--- config.mk ---
export PLATFORM = ihp-sg13g2
export DESIGN_NAME = bp_load_sequencer
export DESIGN_NICKNAME = d
export VERILOG_FILES = /design/src/rtl/bp_load_sequencer.sv
export SDC_FILE = /design/constraint.sdc
export NUM_CORES = 1
export LEC_CHECK = 0
export BUFFER_PORTS_ARGS = -buffer_cell sg13g2_buf_2
export CAP_MARGIN = 5
export CORE_AREA = 18 18 331 334
export DETAILED_ROUTE_END_ITERATION = 7
export DIE_AREA = 0 0 349 352
export GPL_TIMING_DRIVEN = 0
export PLACE_DENSITY = 0.47
export SYNTH_ARGS = -nofsm -noshare
export SYNTH_HDL_FRONTEND = slang
export SYNTH_SLANG_ARGS = --single-unit
--- constraint.sdc ---
create_clock -name clk -period 2.9 [get_ports clk]
set_input_delay 0.58 -clock clk [delete_from_list [all_inputs] [get_ports clk]]
set_output_delay 0.58 -clock clk [all_outputs]
set_load 0.02 [all_outputs]
--- src/rtl/bp_load_sequencer.sv ---
// bp_load_sequencer: feeds tile load requests to the BP fill controller, ping-ponging
// between two bank pairs with release-based credits. Define BP_SEQ_ABORT_EN to add abort/aborted.
module bp_load_sequencer #(
  parameter int DDR_ADDR_LEN = 32,
  parameter int ADDR_LEN     = 16,
  parameter int SINGLE_LEN   = 24,
  parameter int TILE_LEN     = 16
) (
  input  logic                    clk,
  input  logic                    rst,
  input  logic                    start,
  input  logic [DDR_ADDR_LEN-1:0] cfg_ddr_base,
  input  logic [DDR_ADDR_LEN-1:0] cfg_tile_stride,
  input  logic [TILE_LEN-1:0]     cfg_tile_num,
  input  logic [SINGLE_LEN-1:0]   cfg_tile_bytes,
  input  logic [ADDR_LEN-1:0]     cfg_bp_st_addr,
  input  logic [SINGLE_LEN-1:0]   cfg_line_width,
  output logic                    fifo_conf,
  output logic [DDR_ADDR_LEN-1:0] fifo_ddr_st_addr,
  output logic [SINGLE_LEN-1:0]   fifo_data_ddr_byte,
  output logic [ADDR_LEN-1:0]     fifo_bp_st_addr,
  output logic [1:0]              fifo_bp_st_num,
  output logic [SINGLE_LEN-1:0]   fifo_line_width,
  input  logic                    fifo_idle,
  output logic                    tile_ready,
  output logic                    tile_bank,
  input  logic                    tile_release,
  output logic                    busy,
  output logic                    done,
  output logic                    release_err
`ifdef BP_SEQ_ABORT_EN
  ,
  input  logic                    abort,
  output logic                    aborted
`endif
);

  typedef enum logic [2:0] {
    IDLE,
    WAIT_CREDIT,
    ISSUE,
    WAIT_BUSY,
    WAIT_DONE,
    NEXT
  } state_e;

  state_e                  state_q,        state_d;
  logic [1:0]              free_pairs_q,   free_pairs_d;
  logic [TILE_LEN-1:0]     tile_cnt_q,     tile_cnt_d;
  logic [TILE_LEN-1:0]     tile_num_q,     tile_num_d;
  logic [DDR_ADDR_LEN-1:0] stride_q,       stride_d;
  logic [DDR_ADDR_LEN-1:0] addr_acc_q,     addr_acc_d;
  logic [SINGLE_LEN-1:0]   bytes_q,        bytes_d;
  logic [SINGLE_LEN-1:0]   line_width_q,   line_width_d;
  logic [ADDR_LEN-1:0]     bp_addr_q,      bp_addr_d;
  logic                    bank_q,         bank_d;
  logic                    fifo_conf_q,    fifo_conf_d;
  logic [DDR_ADDR_LEN-1:0] fifo_addr_q,    fifo_addr_d;
  logic [SINGLE_LEN-1:0]   fifo_bytes_q,   fifo_bytes_d;
  logic [SINGLE_LEN-1:0]   fifo_lw_q,      fifo_lw_d;
  logic [ADDR_LEN-1:0]     fifo_bp_addr_q, fifo_bp_addr_d;
  logic [1:0]              fifo_num_q,     fifo_num_d;
  logic                    tile_ready_q,   tile_ready_d;
  logic                    tile_bank_q,    tile_bank_d;
  logic                    done_q,         done_d;
  logic                    err_q,          err_d;
  logic                    rel_ok;
`ifdef BP_SEQ_ABORT_EN
  logic                    abort_pend_q,   abort_pend_d;
  logic                    aborted_q,      aborted_d;
`endif

  always_comb begin
    state_d        = state_q;
    tile_cnt_d     = tile_cnt_q;
    tile_num_d     = tile_num_q;
    stride_d       = stride_q;
    addr_acc_d     = addr_acc_q;
    bytes_d        = bytes_q;
    line_width_d   = line_width_q;
    bp_addr_d      = bp_addr_q;
    bank_d         = bank_q;
    fifo_conf_d    = 1'b0;
    fifo_addr_d    = fifo_addr_q;
    fifo_bytes_d   = fifo_bytes_q;
    fifo_lw_d      = fifo_lw_q;
    fifo_bp_addr_d = fifo_bp_addr_q;
    fifo_num_d     = fifo_num_q;
    tile_ready_d   = 1'b0;
    tile_bank_d    = tile_bank_q;
    done_d         = 1'b0;
`ifdef BP_SEQ_ABORT_EN
    abort_pend_d   = abort_pend_q;
    aborted_d      = 1'b0;
`endif

    // A release with both pairs already free is dropped and flagged.
    rel_ok = tile_release && (free_pairs_q != 2'd2);
    err_d  = err_q | (tile_release && (free_pairs_q == 2'd2));
    case ({state_q == ISSUE, rel_ok})
      2'b10:   free_pairs_d = free_pairs_q - 2'd1;
      2'b01:   free_pairs_d = free_pairs_q + 2'd1;
      default: free_pairs_d = free_pairs_q;
    endcase

    case (state_q)
      IDLE: begin
        if (start) begin
          tile_num_d   = cfg_tile_num;
          stride_d     = cfg_tile_stride;
          addr_acc_d   = cfg_ddr_base;
          bytes_d      = cfg_tile_bytes;
          line_width_d = cfg_line_width;
          bp_addr_d    = cfg_bp_st_addr;
          bank_d       = 1'b0;
          tile_cnt_d   = '0;
          free_pairs_d = 2'd2;
`ifdef BP_SEQ_ABORT_EN
          abort_pend_d = 1'b0;
`endif
          state_d      = (cfg_tile_num == '0) ? NEXT : WAIT_CREDIT;
        end
      end

      WAIT_CREDIT: begin
`ifdef BP_SEQ_ABORT_EN
        if (abort) begin
          state_d   = IDLE;
          done_d    = 1'b1;
          aborted_d = 1'b1;
        end else
`endif
        if ((free_pairs_q != 2'd0) && fifo_idle) begin
          // Descriptor registers load here and hold until the next issue.
          state_d        = ISSUE;
          fifo_conf_d    = 1'b1;
          fifo_addr_d    = addr_acc_q;
          fifo_bytes_d   = bytes_q;
          fifo_lw_d      = line_width_q;
          fifo_bp_addr_d = bp_addr_q;
          fifo_num_d     = {bank_q, 1'b0};
          addr_acc_d     = addr_acc_q + stride_q;
          bank_d         = ~bank_q;
          tile_cnt_d     = tile_cnt_q + TILE_LEN'(1);
        end
      end

      ISSUE: begin
`ifdef BP_SEQ_ABORT_EN
        if (abort) abort_pend_d = 1'b1;
`endif
        state_d = WAIT_BUSY;
      end

      WAIT_BUSY: begin
`ifdef BP_SEQ_ABORT_EN
        if (abort) abort_pend_d = 1'b1;
`endif
        if (!fifo_idle) state_d = WAIT_DONE;
      end

      WAIT_DONE: begin
`ifdef BP_SEQ_ABORT_EN
        if (abort) abort_pend_d = 1'b1;
        if (fifo_idle && (abort_pend_q || abort)) begin
          state_d      = IDLE;
          done_d       = 1'b1;
          aborted_d    = 1'b1;
          abort_pend_d = 1'b0;
        end else
`endif
        if (fifo_idle) begin
          state_d      = NEXT;
          tile_ready_d = 1'b1;
          tile_bank_d  = fifo_num_q[1];
        end
      end

      NEXT: begin
`ifdef BP_SEQ_ABORT_EN
        if (abort) begin
          state_d   = IDLE;
          done_d    = 1'b1;
          aborted_d = 1'b1;
        end else
`endif
        if (tile_cnt_q == tile_num_q) begin
          state_d = IDLE;
          done_d  = 1'b1;
        end else begin
          state_d = WAIT_CREDIT;
        end
      end

      default: state_d = IDLE;
    endcase
  end

  always_ff @(posedge clk) begin
    if (rst) begin
      state_q        <= IDLE;
      free_pairs_q   <= 2'd2;
      tile_cnt_q     <= '0;
      tile_num_q     <= '0;
      stride_q       <= '0;
      addr_acc_q     <= '0;
      bytes_q        <= '0;
      line_width_q   <= '0;
      bp_addr_q      <= '0;
      bank_q         <= 1'b0;
      fifo_conf_q    <= 1'b0;
      fifo_addr_q    <= '0;
      fifo_bytes_q   <= '0;
      fifo_lw_q      <= '0;
      fifo_bp_addr_q <= '0;
      fifo_num_q     <= '0;
      tile_ready_q   <= 1'b0;
      tile_bank_q    <= 1'b0;
      done_q         <= 1'b0;
      err_q          <= 1'b0;
`ifdef BP_SEQ_ABORT_EN
      abort_pend_q   <= 1'b0;
      aborted_q      <= 1'b0;
`endif
    end else begin
      state_q        <= state_d;
      free_pairs_q   <= free_pairs_d;
      tile_cnt_q     <= tile_cnt_d;
      tile_num_q     <= tile_num_d;
      stride_q       <= stride_d;
      addr_acc_q     <= addr_acc_d;
      bytes_q        <= bytes_d;
      line_width_q   <= line_width_d;
      bp_addr_q      <= bp_addr_d;
      bank_q         <= bank_d;
      fifo_conf_q    <= fifo_conf_d;
      fifo_addr_q    <= fifo_addr_d;
      fifo_bytes_q   <= fifo_bytes_d;
      fifo_lw_q      <= fifo_lw_d;
      fifo_bp_addr_q <= fifo_bp_addr_d;
      fifo_num_q     <= fifo_num_d;
      tile_ready_q   <= tile_ready_d;
      tile_bank_q    <= tile_bank_d;
      done_q         <= done_d;
      err_q          <= err_d;
`ifdef BP_SEQ_ABORT_EN
      abort_pend_q   <= abort_pend_d;
      aborted_q      <= aborted_d;
`endif
    end
  end

  assign fifo_conf          = fifo_conf_q;
  assign fifo_ddr_st_addr   = fifo_addr_q;
  assign fifo_data_ddr_byte = fifo_bytes_q;
  assign fifo_bp_st_addr    = fifo_bp_addr_q;
  assign fifo_bp_st_num     = fifo_num_q;
  assign fifo_line_width    = fifo_lw_q;
  assign tile_ready         = tile_ready_q;
  assign tile_bank          = tile_bank_q;
  assign busy               = (state_q != IDLE);
  assign done               = done_q;
  assign release_err        = err_q;
`ifdef BP_SEQ_ABORT_EN
  assign aborted            = aborted_q;
`endif

endmodule

* Word-level counts from Yosys, hierarchy flattened
Cells that the tools add are included.
Widths: inputs -> output; s select.
** Storage, ports and cells
- Register bits after elaboration :: 268
- Bits of input ports :: 149
- Word-level logic and storage cells :: 81
** Operators by class
- Add/subtract/negate cells :: 4
- Equality and inequality tests :: 14
- Muxes and demuxes :: 22
- Bitwise operators :: 5
- Reductions and logical operators :: 16
** Operators by type and width (number)
- $mux 32 :: 2
- $pmux 32 s2 :: 1
- $add 32x32->32 :: 1
- $mux 16 :: 2
- $pmux 16 s2 :: 1
- $pmux 3 s6 :: 1
- $add 16x1->16 const B :: 1
- $eq 16x16->1 :: 1
- $logic_not 16->1 :: 1
- $mux 3 :: 5
- $ne 2x2->1 const B :: 5
- $eq 3x2->1 const B :: 2
- $eq 3x3->1 const B :: 2
- $mux 1 :: 6
- $reduce_and 2->1 :: 3
- $reduce_or 2->1 :: 3
- $eq 2x2->1 const B :: 2
- $mux 2 :: 2
- $not 1->1 :: 4
- $pmux 2 s2 :: 1
- $reduce_and 4->1 :: 1
- $reduce_bool 2->1 :: 2
- $eq 3x1->1 const B :: 1
- $logic_and 1x1->1 :: 3
- 8 further kinds :: 8

* Depth between registers and ports, before layout
- Depth in word-level cells :: 6
- Mapped depth :: 17
- Depth with buffers taken out :: 13

* Least setup slack after synthesis
No wires, ideal clock.
- Path kind :: register to register
- Start point :: reg addr_acc_q[0]
- End point :: reg addr_acc_q[18]
- Library setup time :: 0.124 ns
- Arrival time :: 1.946 ns
- Setup slack :: 0.829 ns
- Stages on the path, launching flop included :: 17
- Path buffers :: 3
- Clock period less this slack :: 2.071 ns
- Cells stage by stage :: dfrbpq_1 -> nand2_2 -> o21ai_1 -> nand3_1 -> a221oi_1 -> buf_2 -> a22oi_1 -> o21ai_1 -> nand3b_1 -> buf_4 -> a221oi_1 -> buf_2 -> nor4_1 -> nor3_2 -> xnor2_1 -> mux2_1 -> a21oi_2
** On the way
- Cells in the longest elaborated chain, start to end :: 3
** RTL lines
- from (decl) :: RTL line 52 : logic [DDR_ADDR_LEN-1:0] addr_acc_q, addr_acc_d;
- from (signal assigned) :: RTL line 231 : addr_acc_q <= addr_acc_d;
- $add 32x32->32 :: RTL line 142 : addr_acc_d = addr_acc_q + stride_q;
- $mux 32 :: RTL line 133 : if ((free_pairs_q != 2'd0) && fifo_idle) begin
- $pmux 32 s2 :: RTL line 106 : case (state_q)
No other way between the ends. The select of a mux whose other input is x is not followed.
A chain may end at the register's enable or synchronous reset.

* Final worst setup path
- Start point :: reg state_q[1]
- End point :: reg fifo_addr_q[25] (netlist: fifo_ddr_st_addr[25])
** On the way
- Cells in the longest elaborated chain, start to end :: 2
** RTL lines
- from (decl) :: RTL line 47 : state_e state_q, state_d;
- from (signal assigned) :: RTL line 226 : state_q <= state_d;
- $eq 3x1->1 :: RTL line 106
- $reduce_and 2->1 (no source line)
- to (signal assigned) :: RTL line 237 : fifo_addr_q <= fifo_addr_d;
- to (decl) :: RTL line 58 : logic [DDR_ADDR_LEN-1:0] fifo_addr_q, fifo_addr_d;
No other way between the ends.

==> impl_metrics.json <==
{
  "ios": 253,
  "cts_num_sinks": 268,
  "clock_latency_ps": 280,
  "grt_pass1_vias": 12700,
  "track_usage_pct": 7.19,
  "critPathKind": "flop to flop",
  "avgSynthCellArea_sq_um": 15.5,
  "dieWidth_microns": 349,
  "timing.fmax_mhz": 376,
  "drv_fanout": 0,
  "portBuffers": 250,
  "vias": 11800,
  "taps": 0,
  "regArea_sq_um": 13100,
  "yosysTopAreaCell": "dfrbpq_1",
  "drive_gt1_share_pct": 14.1,
  "cap_violations": 0,
  "cts_tree": "built",
  "die_h_microns": 352,
  "drc": 0,
  "critical_path_arrival_ps": 2810,
  "hp-class": "flop to flop",
  "grt_pass1_wl_microns": 97700,
  "cts_root_buf": "buf_16",
  "setup_viol": 0,
  "grt_max_degree": 9,
  "antenna_found_initial": 0,
  "clockBufferDepth": 3,
  "multi_input_area_sq_um": 9930,
  "clk_pin_slew_ps": 30,
  "report.final.slew_viol_count": 0,
  "slowest_delay_ps": 250,
  "fin_cells": 2222,
  "hold_violations": 0,
  "dpl.hpwl_microns": 55200,
  "synth-seq-cells": 268,
  "layout.nets": 2366,
  "grt_overflow": 0,
  "core_sq_um": 98000,
  "syn_inst": 1561,
  "rows": 83,
  "yosysSeqAreaShare_pct": 54.2,
  "synth_cell_types": 31,
  "fin_worst_skew_ps": 7.26,
  "rsz0062_at_grt": "false",
  "ys_warn_count": 1,
  "first_iter_violations": 446,
  "drt_wl_total_microns": 67600,
  "wirelength_metal2_microns": 30300,
  "vias_per_cell": 5.31,
  "start_util_pct": 24.7,
  "path_delay_family": "buffers and inverters",
  "crit_path_max_fanout": 8,
  "fill_cells": 6580,
  "htreeDepth": 3,
  "max-slew-margin-rel_pct": 76.4,
  "metal3_wirelength_microns": 36600,
  "metal4_length_microns": 711,
  "outcome": "finished clean",
  "period_needed_ps": 2660,
  "critPathRequiredTime_ps": 3050,
  "gp_routability_congestion": 0.528,
  "wire_per_inst_microns": 30.4,
  "ant_nets": 0,
  "worst_ir_drop_vdd_uv": 8680,
  "hold_ws_ps": 288,
  "worst_path_max_delay_cell": "buf_1",
  "drtPass1Iterations": 5,
  "powerDensity_nw_per_um2": 382,
  "cp.depth": 14,
  "fp.dieArea_sq_um": 123000,
  "whs_path_depth": 2,
  "start_kind": "flop",
  "tightest_slew_ps": 592,
  "cp_common_cell": "buf_1",
  "postCtsHoldBufs": 0,
  "setup.worst_path.end_class": "flop",
  "dpl.cell_count": 2172,
  "numCtsBuffers": 43,
  "synth_top_area_share_pct": 54.2,
  "ff2ff_path_depth": 14,
  "yosys-top-cells-area": "dfrbpq_1 (54%), nand2_1 (14%), a21oi_1 (9.4%)",
  "path_cells": "buf_1 -> buf_1 -> nand2b_1 -> nor2_2 -> and2_1 -> buf_1 -> buf_1 -> buf_1 -> buf_1 -> buf_2 -> buf_1 -> buf_1 -> nand2_1 -> a21oi_1",
  "synth_area_sq_um": 24200,
  "cp.buffers_inverters": 9,
  "p_leak_nw": 4290,
  "antennaDiodeCount": 0,
  "min_period_over_period_pct": 91.8,
  "syn2layout_area_growth_pct": 29.4
}
-- layout by cell type (no fill, tap or decap), types with 14 or more instances in the layout --
cell type / Yosys / routed
nor4_1: 18 / 18
nand2b_1: 14 / 14
nand2_1: 466 / 466
o21ai_1: 64 / 64
a21oi_1: 252 / 252
and2_1: 15 / 15
dfrbpq_1: 268 / 268
xor2_1: 39 / 39
inv_1: 25 / 25
tiehi: 1 / 268
nor3_1: 16 / 16
xnor2_1: 26 / 26
nor2_1: 101 / 100
a221oi_1: 19 / 19
buf_16: 0 / 49
buf_2: 3 / 254
buf_1: 127 / 220
a22oi_1: 30 / 30
-- metal layers --
layer,part of all wire (%),track usage (%),vias up
Metal4,1.1,0.0798,6
Metal3,54,14.0,97
Metal1,-,-,6452
Metal2,45,14.7,5235
Metal5,0.089,0,-
-- where the power goes --
group | internal, mW | switching [mW]
clock | 2.46 | 1.25
sequential | 5.69 | 0.198
combinational | 0.795 | 1.58
-- final timing paths --
check / startpoint / end / slack [ps]
max: state_q[1] / fifo_ddr_st_addr[25] / 240
min reg2reg: bp_addr_q[13] / fifo_bp_st_addr[13] / 290
max reg2reg: state_q[1] / fifo_ddr_st_addr[25] / 240
min: bp_addr_q[13] / fifo_bp_st_addr[13] / 290
-- through the flow --
step / TNS (ps) / util (%) / setup WS (ps) / power [mW] / cell area, sq um
after floorplan: 0 / - / 829 / 7.31 / 26200
after global placement: 0 / 29.0 / 198 / 8.13 / 28400
after detailed placement: -1140 / 29.7 / -160 / 8.35 / 29100
after CTS: 0 / 32.0 / 121 / 12.1 / 31300
after global routing: 0 / 32.0 / 3.08 / 12.6 / 31300
final: 0 / 32.0 / 238 / 12.0 / 31300
-- area by class of cell --
type	count	share of cell area [%]
sequential	268	41.9
multi-input combinational	1132	31.7
timing repair buffer	344	9.42
clock buffer	49	7.09
tie	269	6.23
buffer	134	3.21
inverter	25	0.434
clock inverter	1	0.0347
-- state kept, by name, indices dropped and copies added, names as in the netlist, 3 cells and up --
signal              cells
fifo_ddr_st_addr       32
bp_addr_q              16
tile_cnt_q             16
bytes_q                24
fifo_bp_st_addr        16
line_width_q           24
fifo_data_ddr_byte     24
addr_acc_q             32
stride_q               32
state_q                 3
tile_num_q             16
fifo_line_width        24
-- Yosys cell counts --
| library cell | n |
|---|---|
| nor2_1 | 101 |
| or2_1 | 11 |
| and3_1 | 3 |
| nand4_1 | 10 |
| dfrbpq_1 | 268 |
| a21oi_2 | 1 |
| tiehi | 1 |
| mux2_1 | 4 |
| tielo | 1 |
| buf_1 | 127 |
| or3_1 | 2 |
| xnor2_1 | 26 |
| and2_1 | 15 |
| nand2b_1 | 14 |
| buf_2 | 3 |
| xor2_1 | 39 |
| buf_4 | 4 |
| o21ai_1 | 64 |
| nor3_1 | 16 |
| nand2_2 | 1 |
| inv_1 | 25 |
| nor2b_1 | 12 |
| a221oi_1 | 19 |
| nand3_1 | 12 |
| nand3b_1 | 6 |
| nand2_1 | 466 |
| a21o_1 | 8 |
| a22oi_1 | 30 |
| nor4_1 | 18 |
| a21oi_1 | 252 |
| nor3_2 | 2 |
-- worst reg2reg max path: cells and delay by family, from the launching register on --
family | cells | stage delay [ps]
buffers and inverters | 9 | 1680
and+or+nand+nor | 4 | 610
DFF | 1 | 170
AOI/OAI and AO/OA | 1 | 80
-- what timing repair did --
action | CTS | global route
setup buffers | 0 | 0
resized for setup | 1 | 1
endpoints found under the setup margin | 6 | 8
pin swaps | 0 | 0
cloned | 0 | 0
-- cell families after synthesis --
kind of cell / after synthesis / share of synthesized area (%)
buf+inv: 159 / 4.72
simple gates: 689 / 22.0
compound gates: 374 / 14.8
mux: 4 / 0.300
xor+xnor: 65 / 3.90
other cells: 2 / 0.0599
flops: 268 / 54.2
Note: power is estimated with default switching activity, not from simulation.
